--- src/rtl/wide_arith_seq_if.sv ---
// Bus bundle for the 16-bit add/subtract sequencer: request side,
// 8-bit ALU drive/return side and result side.
//
// Handshake: Start is a request that is accepted only while Busy is low
// (the sequencer is idle). Nothing queues, so a request made while Busy
// is high is dropped. The operands must be valid in the accepting cycle.
// Done is a one-cycle valid strobe. Result and the flags are valid while
// Done is high and stay held until the next accepted Start.
interface wide_arith_seq_if;
  logic        Start;
  logic        OpSub;
  logic [15:0] OpA;
  logic [15:0] OpB;
  logic [7:0]  AluA;
  logic [7:0]  AluB;
  logic        AluOp;
  logic [7:0]  AluOut;
  logic        AluLT;
  logic        Busy;
  logic        Done;
  logic [15:0] Result;
  logic        ZeroOut;
  logic        LTOut;
  logic        CarryOut;

  // Sequencer side
  modport slave (
    input  Start, OpSub, OpA, OpB, AluOut, AluLT,
    output AluA, AluB, AluOp, Busy, Done, Result, ZeroOut, LTOut, CarryOut
  );

  // Control unit / ALU side
  modport master (
    output Start, OpSub, OpA, OpB, AluOut, AluLT,
    input  AluA, AluB, AluOp, Busy, Done, Result, ZeroOut, LTOut, CarryOut
  );
endinterface

--- src/rtl/wide_arith_seq.sv ---
// 16-bit add/subtract built from byte passes through an external 8-bit ALU.
// Pass order: low byte, high byte, then an optional carry-correction pass
// that folds the low-byte carry/borrow into the high byte.
module wide_arith_seq #(
  parameter bit SKIP_CARRY_PASS = 1'b1
) (
  input  logic                  Clk,
  input  logic                  Reset,
  wide_arith_seq_if.slave       bus,
  output logic [2:0]            dbg_state
);

  typedef enum logic [2:0] {
    S_IDLE  = 3'd0,
    S_LO    = 3'd1,
    S_HI    = 3'd2,
    S_CARRY = 3'd3,
    S_DONE  = 3'd4
  } state_t;

  state_t      state;
  state_t      state_nxt;

  // Operands captured with Start
  logic [15:0] a_q;
  logic [15:0] b_q;
  logic        sub_q;

  // Per-pass intermediate results
  logic [7:0]  res_lo;
  logic [7:0]  tmp_hi;
  logic        c_lo;
  logic        c_hi;

  // Registered outputs
  logic [15:0] result_q;
  logic        zero_q;
  logic        lt_q;
  logic        carry_q;

  // Combinational helpers
  logic        lo_carry;
  logic        hi_carry;
  logic        extra_carry;
  logic        need_carry;
  logic [15:0] wide_res;

  // Carry/borrow of the byte pass currently in the ALU. For an add, an
  // unsigned wrap shows up as a sum smaller than operand A; for a subtract
  // the ALU's LT flag is the borrow directly.
  assign lo_carry    = sub_q ? bus.AluLT : (bus.AluOut < a_q[7:0]);
  assign hi_carry    = sub_q ? bus.AluLT : (bus.AluOut < a_q[15:8]);

  // The correction pass can itself wrap the high byte: +1 on 0xFF or
  // -1 on 0x00.
  assign extra_carry = c_lo & (sub_q ? (tmp_hi == 8'h00) : (tmp_hi == 8'hFF));

  assign need_carry  = c_lo | (SKIP_CARRY_PASS == 1'b0);

  // Result candidate formed from the current ALU output and the low byte
  assign wide_res    = {bus.AluOut, res_lo};

  assign dbg_state   = state;

  assign bus.Result   = result_q;
  assign bus.ZeroOut  = zero_q;
  assign bus.LTOut    = lt_q;
  assign bus.CarryOut = carry_q;

  // State register
  always_ff @(posedge Clk) begin
    if (Reset) begin
      state <= S_IDLE;
    end else begin
      state <= state_nxt;
    end
  end

  // Next-state logic: fixed pass order, CARRY pass only when needed
  always_comb begin
    state_nxt = state;
    case (state)
      S_IDLE:  state_nxt = bus.Start ? S_LO : S_IDLE;
      S_LO:    state_nxt = S_HI;
      S_HI:    state_nxt = need_carry ? S_CARRY : S_DONE;
      S_CARRY: state_nxt = S_DONE;
      S_DONE:  state_nxt = S_IDLE;
      default: state_nxt = S_IDLE;
    endcase
  end

  // Output logic: ALU drive per pass, Busy and the Done strobe
  always_comb begin
    bus.AluA  = 8'h00;
    bus.AluB  = 8'h00;
    bus.AluOp = 1'b0;
    bus.Busy  = 1'b1;
    bus.Done  = 1'b0;
    case (state)
      S_IDLE: begin
        bus.Busy = 1'b0;
      end
      S_LO: begin
        bus.AluA  = a_q[7:0];
        bus.AluB  = b_q[7:0];
        bus.AluOp = sub_q;
      end
      S_HI: begin
        bus.AluA  = a_q[15:8];
        bus.AluB  = b_q[15:8];
        bus.AluOp = sub_q;
      end
      S_CARRY: begin
        bus.AluA  = tmp_hi;
        bus.AluB  = {7'b0, c_lo};
        bus.AluOp = sub_q;
      end
      S_DONE: begin
        bus.Done = 1'b1;
      end
      default: begin
        bus.Busy = 1'b0;
      end
    endcase
  end

  // Datapath: operand capture, per-pass results and registered outputs
  always_ff @(posedge Clk) begin
    if (Reset) begin
      a_q      <= 16'h0000;
      b_q      <= 16'h0000;
      sub_q    <= 1'b0;
      res_lo   <= 8'h00;
      tmp_hi   <= 8'h00;
      c_lo     <= 1'b0;
      c_hi     <= 1'b0;
      result_q <= 16'h0000;
      zero_q   <= 1'b0;
      lt_q     <= 1'b0;
      carry_q  <= 1'b0;
    end else begin
      case (state)
        S_IDLE: begin
          if (bus.Start) begin
            a_q   <= bus.OpA;
            b_q   <= bus.OpB;
            sub_q <= bus.OpSub;
          end
        end
        S_LO: begin
          res_lo <= bus.AluOut;
          c_lo   <= lo_carry;
        end
        S_HI: begin
          tmp_hi <= bus.AluOut;
          c_hi   <= hi_carry;
          if (!need_carry) begin
            result_q <= wide_res;
            zero_q   <= (wide_res == 16'h0000);
            lt_q     <= (a_q < b_q);
            carry_q  <= hi_carry;
          end
        end
        S_CARRY: begin
          result_q <= wide_res;
          zero_q   <= (wide_res == 16'h0000);
          lt_q     <= (a_q < b_q);
          carry_q  <= c_hi | extra_carry;
        end
        default: begin
        end
      endcase
    end
  end

endmodule

--- src/flat_wrapper.sv ---
// flat-port wrapper written by rule: the top's interface ports become plain ports
module wide_arith_seq_flat 
#(
  parameter bit SKIP_CARRY_PASS = 1'b1
)
  (Clk, Reset, dbg_state, bus_Start, bus_OpSub, bus_OpA, bus_OpB, bus_AluOut, bus_AluLT, bus_AluA, bus_AluB, bus_AluOp, bus_Busy, bus_Done, bus_Result, bus_ZeroOut, bus_LTOut, bus_CarryOut);
  wide_arith_seq_if bus_i ();
  input  logic Clk;
  input  logic Reset;
  output logic [2:0] dbg_state;
  input wire logic [$bits(bus_i.Start)-1:0] bus_Start;
  input wire logic [$bits(bus_i.OpSub)-1:0] bus_OpSub;
  input wire logic [$bits(bus_i.OpA)-1:0] bus_OpA;
  input wire logic [$bits(bus_i.OpB)-1:0] bus_OpB;
  input wire logic [$bits(bus_i.AluOut)-1:0] bus_AluOut;
  input wire logic [$bits(bus_i.AluLT)-1:0] bus_AluLT;
  output wire logic [$bits(bus_i.AluA)-1:0] bus_AluA;
  output wire logic [$bits(bus_i.AluB)-1:0] bus_AluB;
  output wire logic [$bits(bus_i.AluOp)-1:0] bus_AluOp;
  output wire logic [$bits(bus_i.Busy)-1:0] bus_Busy;
  output wire logic [$bits(bus_i.Done)-1:0] bus_Done;
  output wire logic [$bits(bus_i.Result)-1:0] bus_Result;
  output wire logic [$bits(bus_i.ZeroOut)-1:0] bus_ZeroOut;
  output wire logic [$bits(bus_i.LTOut)-1:0] bus_LTOut;
  output wire logic [$bits(bus_i.CarryOut)-1:0] bus_CarryOut;
  assign bus_i.Start = bus_Start;
  assign bus_i.OpSub = bus_OpSub;
  assign bus_i.OpA = bus_OpA;
  assign bus_i.OpB = bus_OpB;
  assign bus_i.AluOut = bus_AluOut;
  assign bus_i.AluLT = bus_AluLT;
  assign bus_AluA = bus_i.AluA;
  assign bus_AluB = bus_i.AluB;
  assign bus_AluOp = bus_i.AluOp;
  assign bus_Busy = bus_i.Busy;
  assign bus_Done = bus_i.Done;
  assign bus_Result = bus_i.Result;
  assign bus_ZeroOut = bus_i.ZeroOut;
  assign bus_LTOut = bus_i.LTOut;
  assign bus_CarryOut = bus_i.CarryOut;
  wide_arith_seq #(.SKIP_CARRY_PASS(SKIP_CARRY_PASS)) u_core (.Clk(Clk), .Reset(Reset), .bus(bus_i), .dbg_state(dbg_state));
endmodule
--- config.mk ---
export PLATFORM = ihp-sg13g2
export DESIGN_NAME = wide_arith_seq_flat
export DESIGN_NICKNAME = d
export VERILOG_FILES = /design/src/rtl/wide_arith_seq_if.sv /design/src/rtl/wide_arith_seq.sv /design/src/flat_wrapper.sv
export SDC_FILE = /design/constraint.sdc
export NUM_CORES = 1
export LEC_CHECK = 0
export BUFFER_PORTS_ARGS = -buffer_cell sg13g2_buf_2
export CAP_MARGIN = 20
export CORE_MARGIN = 24
export CORE_UTILIZATION = 51
export DETAILED_ROUTE_END_ITERATION = 7
export GPL_TIMING_DRIVEN = 0
export PLACE_DENSITY_LB_ADDON = 0.25
export RECOVER_POWER = 50
export SYNTH_ARGS = -nofsm -noshare
export SYNTH_HDL_FRONTEND = slang
export SYNTH_SLANG_ARGS = --single-unit
--- constraint.sdc ---
create_clock -name Clk -period 1 [get_ports Clk]
set_input_delay 0.2 -clock Clk [delete_from_list [all_inputs] [get_ports Clk]]
set_output_delay 0.2 -clock Clk [all_outputs]
set_load 0.01 [all_outputs]
# --- Word-level counts from Yosys, hierarchy flattened ---
# Index checks and enable logic that the tools add are counted.
word_totals:
  regBits: 73
  out_inout_bits: 41
  wordCells: 50
  in_bits: 45
classes:
  n_lt_le_gt_ge: 3
  eq_ne: 6
  mux: 19
  n_bitwise: 2
  reduce_logical: 8
ops:
  columns: ["operator", "count"]
  rows:
  - ["8-bit one-hot mux with 3 select lines", 2]
  - ["16-bit one-hot mux with 2 select lines", 1]
  - ["16-bit zero test", 1]
  - ["16-bit < comparator", 1]
  - ["8-bit < comparator", 2]
  - ["16-bit 2-to-1 mux", 1]
  - ["3-bit one-hot mux with 4 select lines", 1]
  - ["1-bit 2-to-1 mux", 10]
  - ["8-bit equality test, second input constant", 1]
  - ["8-bit zero test", 1]
  - ["3-bit by 2-bit equality test with 1-bit output, second input constant", 2]
  - ["1-bit one-hot mux with 2 select lines", 3]
  - ["2-bit AND reduction", 2]
  - ["4-bit OR reduction", 1]
  - ["3-bit by 1-bit equality test with 1-bit output, second input constant", 1]
  - ["3-bit equality test, second input constant", 1]
  - ["3-bit zero test", 1]
  - ["3-bit 2-to-1 mux", 1]
  - ["3-bit OR reduction", 1]
  - ["2-bit inequality test, second input constant", 1]
  - ["2-bit nonzero test", 1]
  - ["1-bit AND", 1]
  - ["1-bit bitwise OR", 1]

# --- Longest topological paths before layout ---
# Gate-level depths: netlist of run 1.
logic_depth:
  ltp_word: 5
  depth_mapped: 8
  depth_no_buf: 6

# --- Worst setup path after synthesis of run 1 ---
# No wires, ideal clock.
synth_timing:
  path_type: "register -> register"
  from: "register u_core.state[2] (netlist: u_core.dbg_state[2])"
  to: "register u_core.lt_q (netlist: u_core.bus.LTOut)"
  n_path_buf: 2
  arrival_time_ps: 955
  setup_time_ps: 127
  path_stages_with_launch: 9
  path_slack_ps: -82
  cell_sequence: "dfrbpq_1 > buf_8 > nand2b_2 > or2_1 > buf_4 > nand3b_1 > nand4_1 > nor4_2 > a22oi_1"
synth_via:
  elab_chain_cells: 3
  word_cells_on_any_way: 6
  cone_classes: "3 x eq/ne; 1 x mux; 2 x reduce/logical"
synth_lines:
  columns: ["element", "line", "rtl"]
  rows:
  - ["start, declared", "wide_arith_seq.sv:21", "state_t state;"]
  - ["start signal, assigned", "wide_arith_seq.sv:75", "state <= state_nxt;"]
  - ["3-bit by 2-bit equality test with 1-bit output", "wide_arith_seq.sv:142", "case (state)"]
  - ["2-bit inequality test (no line) or 2-bit nonzero test (tied branches)", null, null]
  - ["2-bit AND reduction (no line)", null, null]
  - ["end signal, assigned", "wide_arith_seq.sv:160", "lt_q <= (a_q < b_q);"]
  - ["end signal, assigned", "wide_arith_seq.sv:167", "lt_q <= (a_q < b_q);"]
  - ["end, declared", "wide_arith_seq.sv:38", "logic lt_q;"]
# Several ways; a longest one is shown, not always the timed one.
# A chain may end at the register's enable or synchronous reset.

# --- Worst setup path in the final report of run 1 ---
layout_timing:
  from: "register u_core.state[2] (netlist: u_core.dbg_state[2])"
  to: "output bus_AluB[6]"
layout_via:
  elab_chain_cells: 2
  word_cells_on_any_way: 4
  cone_classes: "3 x eq/ne; 1 x mux"
layout_lines:
  columns: ["element", "line", "rtl"]
  rows:
  - ["3-bit by 2-bit equality test with 1-bit output or 3-bit by 1-bit equality test with 1-bit output (tied branches)", "wide_arith_seq.sv:99", "case (state)"]
  - ["8-bit one-hot mux with 3 select lines (*)", "wide_arith_seq.sv:99", null]
  - ["end, declared", "flat_wrapper.sv:18", "output wire logic [$bits(bus_i.AluB)-1:0] bus_AluB;"]
# Mark *: on every way between the ends. The rest lies on a longest branch, timed or not.

==> run metrics, run 1 <==
Clock Skew=5.03 ps; nature of the critical path startpoint=register; Avg Cell Area, Syn=14.8 um2; Core ar.=14,200 um2; total gr overflow=0; GPL Wtd Cong=0.529; setup_tns=-29,980 ps; R2R Setup Slk=-430 ps; CTS max path bufs=2; FF/Latch Area=3590 um2; sequential share of the synthesized area=47.9%; crit path kind=reg -> out; die height=169 um; post-synthesis simple-gate area fraction=24.5%; fin area=10,300 um2; Max Clock Freq=around 660 MHz; Residual DRC=0; Syn Inst Count=504; Clock Sinks=73; post-synthesis xor/xnor area fraction=~1.6%; initial antenna violation count=0; crit-path max FO=8; hpwl dp=13.9 mm; Port Buf Inserts=81; worst-skew pair later-pin latency=340 ps; Slowest cell on crit path=dfrbpq_2; Worst Path Arrival=roughly 1300 ps; final worst path period need=approximately 1500 ps; Yosys top cell by area=dfrbpq_1; Pre-Repair DR Iteration Count=5; WHS Path Cells=3; WL per Instance=25.6 um; Fin. Hold Viols=0; ANT cells=0; final period utilization=152%; Core Util, Final=between 70 and 80%; largest family of logic cells by synthesized area=simple AND/OR/NAND/NOR gates; pwr/cell area=710 nW/um2; RSZ-0062 raised after global routing=true; htree depth=4; worst-margin pin slew=275 ps; Top FF cell, synth=dfrbpq_1; largest net degree at the start of global routing=17; CP dominant cell by count=buf_2; DRT iter0 DRCs=~340; CP bufs+invs=6; root buf cell=buf_4; maxcap violations=0; pins over their fanout limit=1; critical path endpoint category=primary output; fill cell count=around 660; post-synth top area share=47.9%; Leak=315 nW; io pins=86; cells along the critical path=buf_8 -> buf_16 -> nand2b_2 -> nor2_2 -> buf_2 -> buf_4 -> a22oi_1 -> inv_1 -> buf_2; Cell variety after synth=30; multi-input logic area=roughly 3500 um2; final hold slack=22.6 ps; Clock transition at path regs=approximately 40 ps; via/cell ratio=5.74; Routed Antenna Nets=0; final WL=approximately 19 mm; CTS tree=built; Die X-Extent=169 um; initial core utilization=52.7%; GRT Overall Usage=between 8 and 9%; CTS buffer count=17; final setup fails=91; vias in the first global route=4,158; CP top delay family=buffers and inverters; status=finished with violations; worst reg-to-reg path cell count=12; Synth area leaders=dfrbpq_1, nand2_1, a21oi_1; Yosys warning count=1; VDD IR max=slightly above 8 mV; synthesis-stage register bit count=73; mapped cell area=between 7000 and 8000 um2; relative slew slack=89.1%; complex-gate fraction of the synthesized area=15.9%; # rows=31; Crit path depth=9; Hold Path Class=in -> reg; max incr delay on CP=190 ps; layout cell share with drive strength beyond 1=~27%; first-pass GRT wire length=28.6 mm; via count=4,225; multiplexer share of the synthesized area=under 10%; DP Worst Slack=-658 ps; n_taps=0; Area Overhead vs Synth=37.7%; final net count=768; dpl cell area=8920 um2; worst path required time=800 ps; final setup margin=-517 ps; die area=28,600 um2; max-slew violations=0; failing checks=fanout limit, setup timing
[logic make-up (layout without fill, tap and decap cells)]
logic type,after synthesis,in the layout
DFF,73,73
and+or+nand+nor,223,223
buffers and inverters,70,230
xor gates and xnor gates,8,8
other,1,73
muxes,9,9
AOI/OAI and AO/OA,120,120
[repair_timing]
item	CTS	global route
endpoints found under the setup margin	92	91
gates resized for setup	81	31
gates cloned	0	0
hold buffers	0	1
setup buffers	16	9
hold endpoints to repair	0	1
pin swaps	23	17
[synthesized netlist by cell type, drive strengths merged, types with 2 or more instances]
cell / n
nand3: 3
o21ai: 14
a21oi: 74
a21o: 3
xnor2: 8
nor4: 9
nor3: 10
nand2: 134
nor2: 19
nand2b: 19
nand4: 6
inv: 28
nand3b: 3
a221oi: 10
a22oi: 19
buf: 42
mux2: 9
dfrbpq: 73
or2: 2
nor2b: 15
[layer usage]
metal | global-route usage [%] | wire length [um] | up-vias
Metal1 | - | - | 2131
Metal2 | 23.3 | 9950 | 1932
Metal3 | 13.5 | 7900 | 160
Metal4 | 0.142 | 1010 | 2
Metal5 | 0 | 13 | -
[registers in the layout, summed over array words and instances, names as in the netlist, 3 cells and up]
register and flops:
u_core.res_lo 8, u_core.dbg_state 3, u_core.tmp_hi 8, u_core.a_q 16, u_core.bus.Result 16, u_core.b_q 16
[cell type report]
class | count | share of cell area, %
Clock buffer | 25 | 4.38
Timing Repair Buffer | 132 | 14.4
Buffer | 38 | 5.15
Inverter | 28 | 1.48
Tie cell | 73 | 5.15
Multi-Input combinational cell | 360 | 34.2
Sequential cell | 73 | 34.9
Clock inverter | 7 | 0.371
[metrics by stage]
step                      total power [mW]  instances
after floorplan                       4.69        576
after global placement                4.92        657
after detailed placement              4.97        683
after CTS                             7.26        728
after global routing                  7.55        736
final                                 7.30        736
[path summary, 6_finish.rpt]
| check | from | end |
|---|---|---|
| setup / recovery | u_core.dbg_state[2] | bus_AluB[6] |
| hold / removal | bus_OpB[12] | u_core.b_q[12] |
| setup reg to reg | u_core.dbg_state[2] | u_core.bus.LTOut |
| hold reg to reg | u_core.bus.Result[6] | u_core.bus.Result[6] |
[power by group]
| group | total (mW) | switching [mW] | internal (mW) |
|---|---|---|---|
| sequential | 4.22 | 0.0949 | 4.12 |
| combinational | 0.895 | 0.457 | 0.438 |
| clock | 2.19 | 0.867 | 1.32 |
| total | 7.30 | 1.42 | 5.88 |
[tightest hold or removal path, stage by stage]
cell and delay [ps]:
buf_2 60, nand2_1 30, a21oi_1 40
[cells in the final DEF, fill, tap and decap left out, types with 2 or more instances in the layout]
master and instances:
nand3_1 3, nand2_2 24, dfrbpq_1 68, inv_1 35
nor3_1 9, o21ai_1 14, a21oi_1 55, a221oi_1 10
nand2b_1 18, nor4_2 2, tiehi 73, nand4_1 6
a22oi_1 19, a21o_1 3, buf_4 5, nor2_2 5
nor2b_1 12, buf_1 56, xnor2_1 8, buf_16 8
nor4_1 7, mux2_1 9, nor2_1 14, nor2b_2 3
dfrbpq_2 5, buf_8 32, buf_2 93, nand3b_1 3
nand2_1 110, a21oi_2 19
No activity file was read; power rests on OpenSTA's default activity.
==> run 2, diff against run 1 <==
CORE_UTILIZATION = 52   (was 51)
CTS_BUF_LIST = sg13g2_buf_4 sg13g2_buf_8   (was unset)
GPL_TIMING_DRIVEN = unset   (was 0)
==> run metrics, run 2 (synthesis gave the netlist of run 1 again) <==
Port Buf Inserts=85; CP top delay family=buffers and inverters; Max Clock Freq=761 MHz; layout cell share with drive strength beyond 1=32.9%; RSZ-0062 raised after global routing=true; final worst path period need=roughly 1300 ps; final setup margin=-314 ps; Die X-Extent=between 150 and 200 um; failing checks=fanout limit, setup timing; hpwl dp=15.3 mm; Core ar.=14,000 um2; switching power=1.45 mW; Seq pwr share=57.6%; Pint=5.89 mW; htree depth=4; WL per Instance=about 26 um; first-pass GRT wire length=28.7 mm; DRT iter0 DRCs=333; WL Metal2=around 11 mm; Area Overhead vs Synth=44.3%; FF/Latch Area=roughly 3600 um2; status=finished with violations; worst path required time=approximately 800 ps; multi-input logic area=3720 um2; final net count=804; Pre-Repair DR Iteration Count=4; CTS buffer count=17; DR WL Metal3=7.64 mm; relative slew slack=91.0%; worst-margin pin slew=226 ps; total gr overflow=0; combinational power share=between 10% and 20%; # rows=31; commonest cells after routing, fill and taps aside=nand2_1, buf_2, buf_1, tiehi, dfrbpq_1; via/cell ratio=5.68; pins over their fanout limit=1; die height=168 um; CTS max path bufs=2; WL Metal4=1.35 mm; fill cell count=606; Routed Antenna Nets=0; Clock transition at path regs=approximately 30 ps; ANT cells=0; top sig layer=Metal4; initial antenna violation count=0; GPL Wtd Cong=0.530; crit-path max FO=8; Slowest cell on crit path=dfrbpq_2; Fin. Hold Viols=0; max-slew violations=0; Residual DRC=0; die area=28,200 um2; vias in the first global route=between 4,000 and 5,000; worst-skew pair later-pin latency=about 340 ps; Inst Count DP=725; largest net degree at the start of global routing=17; Worst Path Arrival=roughly 1100 ps; Leak=284 nW; VDD IR max=9.38 mV; Clock Skew=6.72 ps; nature of the critical path startpoint=register; final period utilization=131%; max incr delay on CP=about 210 ps; n_taps=0; via count=~4,300; Finished Layout Cells=764; io pins=86; root buf cell=buf_4; clock power share=28.0%; Core Util, Final=77.0%; final WL=19.7 mm; Clock Sinks=73; sw frac=19.7%; most common cell after layout, fill and taps aside=nand2_1; GRT Overall Usage=a little under a tenth; CP bufs+invs=3; final setup fails=72; maxcap violations=0; pwr/cell area=approximately 700 nW/um2; CTS tree=built; Hold Path Class=in -> reg; critical path endpoint category=primary output; initial core utilization=a little over half; crit path kind=reg -> out; cells along the critical path=buf_8 -> buf_16 -> mux2_1 -> a22oi_1 -> nor2_1 -> buf_2
## run 2: changes by cell type in the layout (fill, tap and decap cells not counted), moves of 3 or more
cell	previous run	this run
nor2b_2	3	6
buf_1	56	83
dfrbpq_1	68	60
dfrbpq_2	5	13
buf_2	93	89
nand2_2	24	44
nand2_1	110	90
buf_4	5	2
buf_8	32	41
a21oi_2	19	36
a21oi_1	55	38
nor2b_1	12	9
## run 2: layout make-up
class / instances / share of cell area, %
repair buffers: 206 / 21.8
flip-flops and latches: 73 / 33.4
inverters: 28 / 1.43
multi-input cells: 360 / 34.5
clock inverters: 7 / 0.354
clock buffers: 17 / 3.64
tie cells: 73 / 4.92
## run 2: worst paths after layout
check	to	depth (start not counted)	startpoint	slack, ps
min	u_core.b_q[15]	3	bus_OpB[15]	40
min reg2reg	u_core.bus.Result[1]	2	u_core.bus.Result[1]	300
max	bus_AluA[5]	6	u_core.dbg_state[0]	-310
max reg2reg	u_core.bus.LTOut	8	u_core.dbg_state[0]	-200
## run 2: metrics by stage
| step | TNS, ps | setup slack, ps | hold slack [ps] | power (mW) | cell area (um2) |
|---|---|---|---|---|---|
| 2_1_floorplan | -378 | -72.0 | 283 | 4.69 | 8000 |
| 3_3_place_gp | -369 | -67.3 | 284 | 5.05 | 9410 |
| 3_5_place_dp | -1060 | -84.7 | 287 | 5.08 | 9410 |
| 4_1_cts | -10020 | -328 | 22.2 | 7.19 | 10200 |
| 5_1_grt | -14290 | -398 | 7.29 | 7.57 | 10800 |
| 6_report | -9430 | -314 | 42.8 | 7.34 | 10800 |
## run 2: power by group through the flow
| stage | Sequential, mW | Clock (mW) | Combinational, mW |
|---|---|---|---|
| finish | 4.22 | 2.05 | 1.06 |
| global route | 4.23 | 2.20 | 1.14 |
| CTS | 4.21 | 2.07 | 0.909 |
| detailed placement | 4.25 | 0 | 0.832 |
| global placement | 4.24 | 0 | 0.810 |
| floorplan | 4.22 | 0 | 0.478 |
## run 2: worst min-delay path, stage by stage
cell and delay (ps):
buf_2 60, nand2_1 30, a21oi_1 50
## run 2: per-layer routing
layer   GRT usage, %  vias to the layer above
Metal5             0                        -
Metal4         0.523                        0
Metal3          13.0                      201
Metal2          23.9                     1942
Metal1             -                     2196
## run 2: timing repair
item / 4_1_cts / 5_1_grt
hold endpoints to repair: 1 / 0
hold buffers: 1 / 0
gates resized for setup: 43 / 104
setup buffers: 9 / 10
endpoints found under the setup margin: 69 / 81
pin swaps: 25 / 55
==> run 3, diff against run 2 <==
CORE_UTILIZATION = 55   (was 52)
clock period = 1.3 ns   (was 1 ns; I/O delays follow)
==> run metrics, run 3 (synthesis gave the netlist of run 1 again) <==
status=finished with violations; failing checks=fanout limit, setup timing; Port Buf Inserts=85; WL per Instance=25.2 um; CTS max path bufs=2; hpwl dp=~14 mm; worst-margin pin slew=206 ps; htree depth=4; Leak=283 nW; n_taps=0; pwr/cell area=568 nW/um2; Residual DRC=0; relative slew slack=91.8%; Max Clock Freq=729 MHz; worst reg-to-reg path cell count=10; worst path required time=between 1000 and 1500 ps; # rows=30; worst r2r src=u_core.dbg_state[0]; Worst Path Arrival=1110 ps; Core ar.=between 10,000 and 15,000 um2; R2R Setup Slk=60 ps; final worst path period need=1370 ps; Clock Skew=4.51 ps; Die X-Extent=165 um; dpl cell area=8800 um2; RSZ-0062 raised after global routing=true; final setup margin=-71.5 ps; ANT cells=0; initial antenna violation count=0; Inst Count DP=between 600 and 700; final period utilization=106%; DRT iter0 DRCs=310; setup_tns=-639 ps; reg2reg end=u_core.bus.ZeroOut; Routed Antenna Nets=0; largest net degree at the start of global routing=17; commonest cells after routing, fill and taps aside=nand2_1, buf_2, a21oi_1, tiehi, dfrbpq_1; Hold Path Class=in -> reg; final hold slack=around 86 ps; DR WL Metal3=7.34 mm; Pre-Repair DR Iteration Count=5; via count=4,100; VDD IR max=a little over 8 mV; die height=around 160 um; final setup fails=16; fin area=9510 um2; crit-path max FO=8; WL Metal4=1.20 mm; vias in the first global route=4,038; critical path endpoint category=primary output; final net count=749; maxcap violations=0; final WL=17.8 mm; CTS tree=built; initial core utilization=a little under three fifths; via/cell ratio=5.78; worst-skew pair later-pin latency=340 ps; first-pass GRT wire length=27.1 mm; most common cell after layout, fill and taps aside=nand2_1; Clock Sinks=73; Finished Layout Cells=709; crit path kind=reg -> out; io pins=86; DP Worst Slack=around 99 ps; GPL Wtd Cong=0.512; pins over their fanout limit=1; max-slew violations=0; worst setup path endpoint=bus_AluB[2]; Core Util, Final=72.2%; Area Overhead vs Synth=27.4%; Critical path origin=u_core.dbg_state[0]; root buf cell=buf_4; CTS buffer count=17; WHS Path Cells=3; die area=27,100 um2; layout cell share with drive strength beyond 1=19.5%; Clock transition at path regs=around 30 ps; WL Metal2=9.29 mm; nature of the critical path startpoint=register; Tot Pwr=about 5.4 mW; GRT Overall Usage=9.12%; Fin. Hold Viols=0; total gr overflow=0
[run 3: how the worst min path moves through the flow]
stage / startpoint / endpoint / slack [ps]
2_1_floorplan: u_core.res_lo[2] / u_core.bus.Result[2] / 280
3_3_place_gp: u_core.bus.Result[2] / u_core.bus.Result[2] / 290
3_5_place_dp: u_core.bus.Result[10] / u_core.bus.Result[10] / 290
4_1_cts: bus_OpB[5] / u_core.b_q[5] / 80
5_1_grt: bus_OpA[12] / u_core.a_q[12] / 60
6_report: bus_OpA[10] / u_core.a_q[10] / 90
[run 3: worst max-delay path, stage by stage, from the launching register on]
cell,delay [ps]
dfrbpq_2,190
nor2b_2,130
nor2b_2,140
buf_8,90
a22oi_1,70
inv_1,60
buf_2,90
[run 3: metal layers]
layer	up-vias	track usage (%)	share of wire, %
Metal1	2087	-	-
Metal5	-	0	0.095
Metal4	2	0.0508	6.7
Metal3	190	13.3	41
Metal2	1821	24.4	52
[run 3: where the power goes]
group | internal (mW) | total [mW] | switching (mW)
clock network | 0.944 | 1.57 | 0.627
registers | 3.17 | 3.26 | 0.0881
logic | 0.269 | 0.577 | 0.308
total | 4.38 | 5.41 | 1.02
[run 3: layout make-up]
cell class | count | area [um2]
inverter | 28 | 154
clock buffer | 17 | 392
clock inverter | 7 | 38.1
multi-input combinational | 360 | 3310
tie | 73 | 530
fill | 639 | 3660
sequential | 73 | 3580
timing repair buffer | 151 | 1500
[run 3: timing repair]
item,CTS,global route
pin swaps,13,5
setup buffers,4,5
hold buffers,0,0
endpoints found under the setup margin,20,19
resized for setup,27,10
